### src/rtl/btn_pkg.sv
// Shared definitions for the button conditioner: debounce FSM state encoding and a width helper.
package btn_pkg;

  typedef enum logic [2:0] {
    RELEASED  = 3'd0,
    PRESS_DEB = 3'd1,
    PRESSED   = 3'd2,
    HELD      = 3'd3,
    REL_DEB   = 3'd4
  } btn_state_t;

  // Bits needed to index 0..value-1, never less than one bit.
  function automatic int clog2_min1(input int value);
    int w;
    w = 0;
    while ((1 << w) < value) w++;
    return (w < 1) ? 1 : w;
  endfunction

endpackage

### src/rtl/sample_tick_gen.sv
// Free-running prescaler: tick is high for one CLK every PRESCALE cycles (every cycle when PRESCALE = 1).
// Tick is combinational from the count register; there is no backpressure, the tick is never held off.
module sample_tick_gen
  import btn_pkg::*;
#(
  parameter int PRESCALE = 50000
) (
  input  logic CLK,
  input  logic RST,
  output logic tick
);

  localparam int CW = clog2_min1(PRESCALE);
  localparam logic [CW-1:0] LAST = CW'(PRESCALE - 1);

  logic [CW-1:0] cnt;

  always_ff @(posedge CLK or negedge RST) begin
    if (!RST) begin
      cnt <= '0;
    end else if (cnt == LAST) begin
      cnt <= '0;
    end else begin
      cnt <= cnt + CW'(1);
    end
  end

  assign tick = (cnt == LAST);

endmodule

### src/rtl/btn_debounce_pulse.sv
// Button conditioner: 2-flop sync, tick-sampled debounce FSM, registered level/press/release/hold outputs.
// Pulses appear one CLK after the accepting tick; no backpressure, the consumer samples them directly.
module btn_debounce_pulse
  import btn_pkg::*;
#(
  parameter int PRESCALE       = 50000,
  parameter int DEBOUNCE_TICKS = 8,
  parameter int HOLD_TICKS     = 200,
  parameter bit IN_ACTIVE_LOW  = 1'b1
) (
  input  logic CLK,
  input  logic RST,
  input  logic Btn_Raw,
  output logic Btn_Level,
  output logic Btn_Press,
  output logic Btn_Release,
  output logic Btn_Hold
);

  localparam int DW = clog2_min1(DEBOUNCE_TICKS + 1);
  localparam int HW = clog2_min1(HOLD_TICKS + 1);
  localparam logic [DW-1:0] DEB_LAST  = DW'(DEBOUNCE_TICKS);
  localparam logic [DW-1:0] DEB_ONE   = DW'(1);
  localparam logic [HW-1:0] HOLD_LAST = HW'(HOLD_TICKS);
  localparam bit DEB_IMMEDIATE = (DEBOUNCE_TICKS == 1);

  logic          sync1, sync2, pressed_s, tick;
  btn_state_t    state, state_nxt, origin, origin_nxt;
  logic [DW-1:0] deb_cnt, deb_nxt, deb_inc;
  logic [HW-1:0] hold_cnt, hold_cnt_nxt, hold_inc;
  logic          level_nxt, press_nxt, release_nxt, hold_nxt;
  logic          do_press, do_release;

  sample_tick_gen #(
    .PRESCALE(PRESCALE)
  ) u_tick (
    .CLK (CLK),
    .RST (RST),
    .tick(tick)
  );

  // Reset loads the released pin level so no phantom edge follows reset.
  always_ff @(posedge CLK or negedge RST) begin
    if (!RST) begin
      sync1 <= IN_ACTIVE_LOW;
      sync2 <= IN_ACTIVE_LOW;
    end else begin
      sync1 <= Btn_Raw;
      sync2 <= sync1;
    end
  end

  assign pressed_s = sync2 ^ IN_ACTIVE_LOW;
  assign deb_inc   = deb_cnt + DEB_ONE;
  assign hold_inc  = hold_cnt + HW'(1);

  always_ff @(posedge CLK or negedge RST) begin
    if (!RST) begin
      state       <= RELEASED;
      origin      <= PRESSED;
      deb_cnt     <= '0;
      hold_cnt    <= '0;
      Btn_Level   <= 1'b0;
      Btn_Press   <= 1'b0;
      Btn_Release <= 1'b0;
      Btn_Hold    <= 1'b0;
    end else begin
      state       <= state_nxt;
      origin      <= origin_nxt;
      deb_cnt     <= deb_nxt;
      hold_cnt    <= hold_cnt_nxt;
      Btn_Level   <= level_nxt;
      Btn_Press   <= press_nxt;
      Btn_Release <= release_nxt;
      Btn_Hold    <= hold_nxt;
    end
  end

  always_comb begin
    state_nxt    = state;
    origin_nxt   = origin;
    deb_nxt      = deb_cnt;
    hold_cnt_nxt = hold_cnt;
    level_nxt    = Btn_Level;
    hold_nxt     = Btn_Hold;
    press_nxt    = 1'b0;
    release_nxt  = 1'b0;
    do_press     = 1'b0;
    do_release   = 1'b0;

    if (tick) begin
      unique case (state)
        RELEASED: begin
          if (pressed_s) begin
            deb_nxt = DEB_ONE;
            if (DEB_IMMEDIATE) do_press = 1'b1;
            else               state_nxt = PRESS_DEB;
          end
        end
        PRESS_DEB: begin
          if (pressed_s) begin
            if (deb_inc == DEB_LAST) do_press = 1'b1;
            else                     deb_nxt  = deb_inc;
          end else begin
            deb_nxt   = '0;
            state_nxt = RELEASED;
          end
        end
        PRESSED, HELD: begin
          if (!pressed_s) begin
            // hold_cnt is left alone so a bounce back resumes the same hold timing
            origin_nxt = state;
            if (DEB_IMMEDIATE) begin
              do_release = 1'b1;
            end else begin
              deb_nxt   = DEB_ONE;
              state_nxt = REL_DEB;
            end
          end else if (state == PRESSED && hold_cnt != HOLD_LAST) begin
            hold_cnt_nxt = hold_inc;
            if (hold_inc == HOLD_LAST) begin
              state_nxt = HELD;
              hold_nxt  = 1'b1;
            end
          end
        end
        REL_DEB: begin
          if (!pressed_s) begin
            if (deb_inc == DEB_LAST) do_release = 1'b1;
            else                     deb_nxt    = deb_inc;
          end else begin
            deb_nxt   = '0;
            state_nxt = origin;
          end
        end
        default: begin
          state_nxt = RELEASED;
          deb_nxt   = '0;
        end
      endcase
    end

    if (do_press) begin
      state_nxt    = PRESSED;
      deb_nxt      = '0;
      hold_cnt_nxt = '0;
      level_nxt    = 1'b1;
      press_nxt    = 1'b1;
    end
    if (do_release) begin
      state_nxt   = RELEASED;
      deb_nxt     = '0;
      level_nxt   = 1'b0;
      hold_nxt    = 1'b0;
      release_nxt = 1'b1;
    end
  end

endmodule

### config.mk
export PLATFORM = asap7
export DESIGN_NAME = btn_debounce_pulse
export DESIGN_NICKNAME = d
export VERILOG_FILES = /design/src/rtl/btn_pkg.sv /design/src/rtl/sample_tick_gen.sv /design/src/rtl/btn_debounce_pulse.sv
export SDC_FILE = /design/constraint.sdc
export NUM_CORES = 1
export LEC_CHECK = 0
export ABC_AREA = 0
export BUFFER_PORTS_ARGS = -buffer_cell BUFx2_ASAP7_75t_R
export CORE_ASPECT_RATIO = 0.7
export CORE_MARGIN = 1.2
export CORE_UTILIZATION = 40
export CORNER = TC
export CTS_BUF_LIST = BUFx16f_ASAP7_75t_R
export CTS_CLUSTER_DIAMETER = 8
export DETAILED_ROUTE_END_ITERATION = 16
export PLACE_DENSITY_LB_ADDON = 0.05
export SLEW_MARGIN = 10
export SYNTH_ARGS = -nofsm -noshare
export SYNTH_HDL_FRONTEND = slang
export SYNTH_SLANG_ARGS = --single-unit
### constraint.sdc
# times in ps, capacitances in fF
create_clock -name CLK -period 420 [get_ports CLK]
set_input_delay 42 -clock CLK [delete_from_list [all_inputs] [get_ports CLK]]
set_output_delay 42 -clock CLK [all_outputs]
set_load 2 [all_outputs]
**After elaboration in Yosys (flattened, before gate mapping)**

Index checks and enable logic that the tools add are counted.

- Add/subtract/negate cells: 3
- Reductions and logical operators: 17
- Equality and inequality tests: 15
- Multiplexer cells: 42

Operators with widths:

| kind | number |
|---|---|
| $mux 8 | 5 |
| $mux 4 | 8 |
| $mux 3 | 9 |
| $mux 1 | 17 |
| $add 16x1->16 const B | 1 |
| $eq 16x16->1 const B | 1 |
| $mux 16 | 1 |
| $pmux 4 s4 | 1 |
| $reduce_bool 2->1 | 8 |
| $ne 4x4->1 const B | 3 |
| $pmux 3 s4 | 1 |
| $ne 5x5->1 const B | 2 |
| $reduce_and 5->1 | 2 |
| $add 8x1->8 const B | 1 |
| $eq 8x8->1 const B | 1 |
| $ne 8x8->1 const B | 1 |
| $eq 3x2->1 const B | 2 |
| $add 4x1->4 const B | 1 |
| $eq 4x4->1 const B | 1 |
| $ne 2x1->1 const B | 2 |
| $reduce_and 4->1 | 1 |
| $eq 3x1->1 const B | 1 |
| $eq 3x3->1 const B | 1 |
| $logic_not 3->1 | 1 |
| 5 further kinds | 5 |

- Register bits after elaboration: 40
- Output and inout port bits: 4

**Logic depth before layout (Yosys ltp)**

Gate-level depths: netlist of the first run.

- Depth in word-level cells: 9
- Gate-level depth with buffers: 7

**Modules after synthesis**

A second synthesis of the first run with hierarchy kept.

- Cell total of the unflattened synthesis: 226
- Area, all modules: 32.528 um2

By module, submodules not included:

| module | times used | cells each | area each (um2) |
|---|---|---|---|
| btn_debounce_pulse | 1 | 156 | 20.835 |
| sample_tick_gen | 1 | 70 | 11.693 |

**Least setup slack after synthesis of the first run**

Ideal clock, no wire load.

- Path kind: reg2reg
- Start: register u_tick.cnt[0]
- End: register u_tick.cnt[15]
- Slack: 85.1 ps
- Arrival: 316.2 ps
- Library setup time: 18.7 ps
- Stages on the path, launching flop included: 8
- Clock period less this slack: 334.9 ps
- Cells stage by stage: DFFASRHQNx1 OR4x1 BUFx3 OR3x1 OR4x1 OR3x1 XOR2x2 AND2x2

- Longest elaborated chain between the ends: 2

Ends and longest elaborated chain:

| element | line | RTL |
|---|---|---|
| start: declaration | sample_tick_gen.sv:16 | `logic [CW-1:0] cnt;` |
| start signal: assignment | sample_tick_gen.sv:24 | `cnt <= cnt + CW'(1);` |
| $add 16x1->16 / $eq 16x16->1 (equally long branches) | sample_tick_gen.sv:24, sample_tick_gen.sv:21 |  |
| $mux 16 (*) | sample_tick_gen.sv:21 | `end else if (cnt == LAST) begin` |

Mark *: on every way between the ends. The rest lies on a longest branch, timed or not.
A chain may end at the register's enable or synchronous reset.

**Worst setup path in the final report of the first run**

Ends and elaborated chain as after synthesis.

==> impl_metrics.yaml, run 1 <==
timing:
  drv_slew: 0
  fin_skew_ps: 2.951
  period_share_pct: 84.96
  fmax_mhz: 2802
  worst_pin_slew_ps: 107.1
  tns_ps: 0
  hold_viol_final: 0
  slew_headroom_pct: 66.54
  setup_viol_count_final: 0
  final.min_clock_period_ps: 356.8
  whs_ps: 3.761
  rsz0062_at_grt: "false"
setup_path:
  crit_arrival_ps: 379
  critPathKind: "flip-flop to flip-flop"
  cp_slowest_stage_delay_ps: 74
  cp_top_family: "simple AND/OR/NAND/NOR gates"
  end_kind: "flip-flop"
  critical-path-slowest-cell: "DFFASRHQNx1"
  crit_buf_inv: 0
  critPathRequiredTime_ps: 442
  start_kind: "flip-flop"
  path_cells: "OR4x1 -> OR3x1 -> OR4x1 -> OR3x1 -> XOR2x2 -> AND2x2"
  critPathMaxFanout: 8
yosys:
  yosys_warnings: 1
  syn_avg_cell_area_um2: 0.1455
  synth_top_area_cell: "DFFASRHQNx1"
  synth-async-reset-ratio_pct: 100.0
  ys.flop_type: "DFFASRHQNx1"
  synth_top_area_share_pct: 47.58
  synth.top_cells.by_area: "DFFASRHQNx1 (48%), INVx1 (3.8%), NOR2x1 (3.8%)"
  synth_most_common_cell: "DFFASRHQNx1"
  synthTopCellsByCount: "DFFASRHQNx1 (40), INVx1 (28), NOR2x1 (14)"
  syn-instance-count: 219
  ys_ff_latch: 40
  synth.distinct_cells: 28
  seq_area_frac_synth_pct: 47.58
  syn-cell-area_um2: 31.87
routing:
  vias: 2054
  wl_m2_um: 273
  wire_per_inst_um: 1.668
  wl_um: 537
  detail-route-antenna-nets: 0
  drtIter0Drc: 78
  drc: 0
  wl_m4_um: 34
  firstDrtPassIters: 3
  via_per_inst: 6.379
  wl_m3_um: 222
cts:
  cts_resized: 0
  cts_tree: "done"
  cts.sinks: 40
  postCtsSetupBuffers: 0
  htreeDepth: 2
  clock_path_buffers: 2
  ctsHoldBuffers: 0
  clk_latency_ps: 40
  cts.clk_slew.worst_paths_ps: 11
  cts-root-buf: "BUFx16f"
  cts_inserted_buffers: 5
place:
  place_hpwl_um: 396.9
  place_inst: 314
  io_buffer_count: 6
  routabilityCongestion: 0.5369
floorplan:
  coreArea_um2: 77.16
  initial_utilization_pct: 41.31
  dieHeight_um: 9.868
  num_rows: 27
  die_w_um: 13.07
  ios: 7
  die-area_um2: 129.0
global_route:
  grt.total_usage_pct: 5.322
  grt_overflow: 0
  grt_pass1_wl_um: 868
  grt_max_degree: 23
  grt_pass1_vias: 1796
layout:
  syn2layout_area_growth_pct: 16.15
  fin_cells: 322
  drive_gt1_share_pct: 21.64
  nNetsFinal: 270
  diodes: 0
power_and_ir_drop:
  finalPower_uw: 201.9
  leakage_nw: 27.75
  ir_worst_vdd_uv: 3672
  power_density_nw_per_um2: 5455
run:
  maxCapViolCount: 0
run_status:
  status: "completed"
min_path:
  hold_path_class: "input port to flip-flop"
-- layout make-up --
class,count,area [um^2]
clock buffers,5,1.604
well taps,54,1.575
flip-flops and latches,40,15.16
multi-input cells,144,14.92
repair buffers,8,0.6124
clock inverters,3,0.1750
inverters,28,1.225
tie cells,40,1.750
fillers,413,40.14
-- path summary, 6_finish.rpt --
check | startpoint | end | slack, ps | depth (start not counted)
min in group asynchronous | RST | u_tick.cnt[3] | 14 | 1
max in group asynchronous | RST | u_tick.cnt[14] | 325 | 2
hold reg to reg | sync1 | sync2 | 47 | 1
setup / recovery | u_tick.cnt[0] | u_tick.cnt[15] | 63 | 6
setup reg to reg | u_tick.cnt[0] | u_tick.cnt[15] | 63 | 6
hold / removal | Btn_Raw | sync1 | 4 | 1
-- layout by cell type, fill, tap and decap left out, drive strengths merged --
cell type,instances
INV,31
OAI21,9
OR5,3
OA211,1
AO211,1
DFFASRHQN,40
OR2,8
NOR2,14
AND4,10
AND2,13
AO221,4
XNOR2,2
AND3,13
AND5,3
NAND2,9
OA22,1
AOI21,4
OR3,13
XOR2,7
TIEHI,40
AOI211,2
AOI22,1
AO21,8
BUF,13
OA21,10
OR4,8
-- stage by stage --
| step | worst slack (ps) | cell area [um^2] | util [%] |
|---|---|---|---|
| after detailed placement | 66.42 | 35.24 | 45.67 |
| after global routing | 52.32 | 37.02 | 47.98 |
| after CTS | 64.59 | 37.02 | 47.98 |
| after global placement | 68.59 | 35.24 | 45.67 |
| final | 63.17 | 37.02 | 47.98 |
| after floorplan | 85.08 | 33.58 | - |
-- power by group --
part,internal (mW),total [mW],switching (mW)
combinational,0.00104,0.00679,0.00573
clock,0.0840,0.129,0.0451
sequential,0.0656,0.0660,0.000352
total,0.151,0.202,0.0512
-- kinds of logic after synthesis --
group,after synthesis,synth area share (%)
AND/OR/NAND/NOR,94,27.17
buffers and inverters,34,5.489
flip-flops,40,47.58
other,1,0.1372
AO/OA/AOI/OAI,41,15.10
XOR/XNOR,9,4.529
-- flip-flops by register name, indices dropped and copies added (netlist names) --
| signal | count |
|---|---|
| Btn_Hold | 1 |
| Btn_Level | 1 |
| Btn_Press | 1 |
| Btn_Release | 1 |
| deb_cnt | 4 |
| hold_cnt | 8 |
| origin | 3 |
| state | 3 |
| sync1 | 1 |
| sync2 | 1 |
| u_tick.cnt | 16 |
-- layer usage --
| layer | part of all wire, % | track usage [%] | up-vias |
|---|---|---|---|
| M1 | - | - | 812 |
| M2 | 51 | 14.68 | 1167 |
| M3 | 41 | 8.474 | 65 |
| M5 | 1.3 | 1.120 | 0 |
| M6 | 0 | 0 | 0 |
| M4 | 6.3 | 2.124 | 10 |
| M7 | 0 | 0 | - |
-- worst register-to-register path, stage delays in order, from the launching register on --
cell	delay, ps
DFFASRHQNx1	74
OR4x1	68
OR3x1	54
OR4x1	52
OR3x1	37
XOR2x2	35
AND2x2	19
Note: power is estimated with default switching activity, not from simulation.
==> run 2, diff against run 1 <==
==> constraint.sdc (replaced) <==
# times in ps, capacitances in fF
create_clock -name CLK -period 310 [get_ports CLK]
set_input_delay 31 -clock CLK [delete_from_list [all_inputs] [get_ports CLK]]
set_output_delay 31 -clock CLK [all_outputs]
set_load 2 [all_outputs]
==> impl_metrics.yaml, run 2 (synthesis results as in run 1) <==
setup_path:
  critical-path-slowest-cell: "DFFASRHQNx1"
  crit_arrival_ps: 333
  end_kind: "flip-flop"
  critPathMaxFanout: 3
  start_kind: "flip-flop"
  path_cells: "BUFx3 -> OR4x1 -> OR3x1 -> OR4x1 -> OR3x1 -> XOR2x2 -> AND2x2"
  cp_slowest_stage_delay_ps: 65
  critPathKind: "flip-flop to flip-flop"
  critPathRequiredTime_ps: 334
floorplan:
  initial_utilization_pct: 41.31
  dieHeight_um: 9.868
  die-area_um2: 129.0
  die_w_um: 13.07
  ios: 7
  coreArea_um2: 77.16
  num_rows: 27
timing:
  fmax_mhz: 3236
  final.min_clock_period_ps: 309.0
  setup_viol_count_final: 0
  worst_pin_slew_ps: 109.6
  rsz0062_at_grt: "true"
  hold_viol_final: 0
  fin_skew_ps: 2.596
  tns_ps: 0
  slew_headroom_pct: 65.76
  drv_slew: 0
  period_share_pct: 99.67
cts:
  cts-root-buf: "BUFx16f"
  htreeDepth: 2
  clk_latency_ps: 41
  clock_path_buffers: 2
  cts_inserted_buffers: 5
  cts_tree: "done"
  cts.sinks: 40
  cts.clk_slew.worst_paths_ps: 11
min_path:
  hold_path_class: "input port to asynchronous set/reset pin"
power_and_ir_drop:
  p_int_uw: 204.1
  ir_worst_vdd_uv: 3773
  leakage_nw: 34.28
  pwr-share-comb_pct: 3.7
  p_switching_uw: 68.83
  finalPower_uw: 273.0
  p_seq_share_pct: 32.8
  power.share.clock_pct: 63.5
  power_density_nw_per_um2: 6843
  p_sw_share_pct: 25.22
global_route:
  grt_pass1_wl_um: 942
  grt_overflow: 0
  grt_max_degree: 22
  grt.total_usage_pct: 5.742
  grt_pass1_vias: 1994
layout:
  drive_gt1_share_pct: 30.56
  largest_reg_flops: 16
  syn2layout_area_growth_pct: 25.16
  largest_registers: "u_tick.cnt x16, hold_cnt x8, deb_cnt x4"
  regMostFlops: "u_tick.cnt"
  diodes: 0
  nNetsFinal: 303
  nFillCells: 428
  final_cell_mix: "DFFASRHQNx1 (40), TIEHIx1 (40), BUFx3 (34), INVx1 (30), NOR2x1 (14)"
routing:
  drc: 0
  via_per_inst: 6.400
  detail-route-antenna-nets: 0
  wl_um: 584
  vias: 2272
  wire_per_inst_um: 1.645
  drtIter0Drc: 89
  firstDrtPassIters: 3
run:
  maxCapViolCount: 0
run_status:
  status: "completed"
place:
  routabilityCongestion: 0.5576
  place_hpwl_um: 448.7
  io_buffer_count: 6
run 2: worst paths after layout:
path / from / endpoint / slack (ps) / depth (start not counted)
worst max-delay path: u_tick.cnt[5] / u_tick.cnt[15] / 1 / 7
worst min register to register: sync1 / sync2 / 47 / 1
min in group CLK: Btn_Raw / sync1 / 9 / 2
max in group asynchronous: RST / Btn_Level / 236 / 2
worst max register to register: u_tick.cnt[5] / u_tick.cnt[15] / 1 / 7
worst min-delay path: RST / u_tick.cnt[4] / 4 / 1
run 2: power groups by stage:
stage	sequential, mW	clock [mW]	combinational [mW]
after detailed placement	0.0911	0	0.00986
final	0.0894	0.173	0.0101
after global placement	0.0910	0	0.00982
after CTS	0.0894	0.176	0.0101
after floorplan	0.0906	0	0.00574
after global routing	0.0893	0.182	0.0110
run 2: repair_timing:
item	4_1_cts	5_1_grt
gates resized for setup	0	0
pin swaps	5	13
hold buffers	1	0
setup buffers	4	0
setup endpoints to repair	12	11
endpoints found under the hold margin	1	0
run 2: cell type report:
class / instances / area (um^2) / area share (%)
Tie cell: 40 / 1.750 / 4.386
Clock inverter: 3 / 0.1458 / 0.3655
Tap cell: 54 / 1.575 / 3.947
Timing Repair Buffer: 41 / 3.485 / 8.735
Clock buffer: 5 / 1.604 / 4.020
Inverter: 28 / 1.225 / 3.070
Sequential cell: 40 / 15.16 / 38.01
Multi-Input combinational cell: 144 / 14.94 / 37.46
run 2: worst max-delay path: cells and delay by family, from the launching register on:
kind                   cells  cell delay, ps
AND/OR/NAND/NOR            5             165
flip-flops                 1              65
XOR/XNOR                   1              35
buffers and inverters      1              26
run 2: routing by layer:
layer / global-route usage [%] / vias up / wire length, um
M6: 0 / 0 / 0
M5: 1.120 / 0 / 7
M1: - / 878 / -
M4: 1.780 / 8 / 42
M7: 0 / - / 0
M3: 9.352 / 100 / 246
M2: 16.10 / 1286 / 288
run 2: through the flow:
step                cell area, um^2  setup WS [ps]  cells  util [%]  hold slack, ps
floorplan                     33.61         -20.66    258         -           4.332
global placement              37.72         -17.59    342     48.89           36.53
detailed placement            37.72         -18.71    342     48.89           36.56
CTS                           39.89        -0.6098    355     51.70           6.934
global route                  39.89         -6.795    355     51.70           6.636
finish                        39.89          1.018    355     51.70           4.472
==> run 3, diff against run 2 <==
--- a/config.mk
+++ b/config.mk
@@ -15,6 +15,7 @@
 export CTS_CLUSTER_DIAMETER = 8
 export DETAILED_ROUTE_END_ITERATION = 16
 export PLACE_DENSITY_LB_ADDON = 0.05
+export RECOVER_POWER = 50
 export SLEW_MARGIN = 10
 export SYNTH_ARGS = -nofsm -noshare
 export SYNTH_HDL_FRONTEND = slang
==> impl_metrics.yaml, run 3 (synthesis results as in run 1) <==
layout:
  largest_reg_flops: 16
  fin_cells: 355
  largest_registers: "u_tick.cnt x16, hold_cnt x8, deb_cnt x4"
  diodes: 0
  regMostFlops: "u_tick.cnt"
  fin_area_um2: 39.86
  final_cell_mix: "DFFASRHQNx1 (40), TIEHIx1 (40), BUFx3 (32), INVx1 (30), NOR2x1 (14)"
  syn2layout_area_growth_pct: 25.07
  drive_gt1_share_pct: 30.56
  nNetsFinal: 303
timing:
  tns_ps: 0
  fmax_mhz: 3236
  drv_slew: 0
  setup_viol_count_final: 0
  final.min_clock_period_ps: 309.0
  worst_pin_slew_ps: 108.7
  hold_viol_final: 0
  slew_headroom_pct: 66.03
  rsz0062_at_grt: "true"
  whs_ps: 4.217
  fin_skew_ps: 2.596
  period_share_pct: 99.67
global_route:
  grt.total_usage_pct: 5.742
  grt_pass1_vias: 1994
  grt_max_degree: 22
  grt_pass1_wl_um: 942
  grt_overflow: 0
routing:
  firstDrtPassIters: 3
  drc: 0
  wl_um: 585
  vias: 2272
  wire_per_inst_um: 1.648
  detail-route-antenna-nets: 0
  drtIter0Drc: 89
  via_per_inst: 6.400
power_and_ir_drop:
  p_switching_uw: 68.81
  power.share.clock_pct: 63.6
  power_density_nw_per_um2: 6844
  p_seq_share_pct: 32.8
  ir_worst_vdd_uv: 3764
  p_sw_share_pct: 25.23
  leakage_nw: 34.21
  p_int_uw: 203.9
  pwr-share-comb_pct: 3.6
  finalPower_uw: 272.8
floorplan:
  die_w_um: 13.07
  ios: 7
  die-area_um2: 129.0
  num_rows: 27
  coreArea_um2: 77.16
  dieHeight_um: 9.868
  initial_utilization_pct: 41.31
cts:
  cts.clk_slew.worst_paths_ps: 11
  cts-root-buf: "BUFx16f"
  cts.sinks: 40
  cts_inserted_buffers: 5
  htreeDepth: 2
  clk_latency_ps: 41
  cts_tree: "done"
  clock_path_buffers: 2
  cts_resized: 0
run_status:
  status: "completed"
setup_path:
  critPathRequiredTime_ps: 334
  crit_arrival_ps: 333
  critPathKind: "flip-flop to flip-flop"
  critPathMaxFanout: 3
  end_kind: "flip-flop"
  start_kind: "flip-flop"
place:
  routabilityCongestion: 0.5576
  place_inst: 342
  place_hpwl_um: 448.7
  io_buffer_count: 6
  place_area_um2: 37.72
min_path:
  hold_path_class: "input port to asynchronous set/reset pin"
run:
  maxCapViolCount: 0
## run 3: cell types whose count changed in the layout (fill, tap and decap cells not counted)
cell and delta:
BUFx2 +2, BUFx3 -2
## run 3: worst paths after layout
check / startpoint / end / slack [ps] / cells after the start
min: RST / u_tick.cnt[4] / 4 / 1
max in group asynchronous: RST / Btn_Level / 228 / 2
min reg2reg: sync1 / sync2 / 47 / 1
max: u_tick.cnt[5] / u_tick.cnt[15] / 1 / 7
max reg2reg: u_tick.cnt[5] / u_tick.cnt[15] / 1 / 7
min in group CLK: Btn_Raw / sync1 / 9 / 2
## run 3: power groups by stage
stage                     Sequential, mW  Clock, mW  Combinational, mW
after floorplan                   0.0906          0            0.00574
after global placement            0.0910          0            0.00982
after detailed placement          0.0911          0            0.00986
after CTS                         0.0894      0.176             0.0101
after global routing              0.0893      0.182             0.0109
final                             0.0894      0.173            0.00993
## run 3: per-stage QoR
stage,util [%],setup slack (ps)
2_1_floorplan,-,-20.66
3_3_place_gp,48.89,-17.59
3_5_place_dp,48.89,-18.71
4_1_cts,51.70,-0.6098
5_1_grt,51.66,-6.795
6_report,51.66,1.018
## run 3: repair_timing
| action | CTS | global route |
|---|---|---|
| hold endpoints to repair | 1 | 0 |
| pin swaps | 5 | 13 |
| setup buffers | 4 | 0 |
| hold buffers | 1 | 0 |
| endpoints found under the setup margin | 12 | 11 |
## run 3: critical path: stages, from the launching register on
cell and delay, ps:
DFFASRHQNx1 65, BUFx3 26, OR4x1 37, OR3x1 35
OR4x1 38, OR3x1 36, XOR2x2 35, AND2x2 19
## run 3: cell type report
cell class | instances | area (um^2)
timing repair buffer | 41 | 3.455
tap | 54 | 1.575
fill | 425 | 37.30
tie | 40 | 1.750
clock inverter | 3 | 0.1458
sequential | 40 | 15.16
inverter | 28 | 1.225
clock buffer | 5 | 1.604
multi-input combinational | 144 | 14.94
## run 3: per-layer routing
metal | track usage, % | wire, um
M7 | 0 | 0
M6 | 0 | 0
M5 | 1.120 | 7
M4 | 1.780 | 42
M3 | 9.352 | 246
M2 | 16.10 | 288
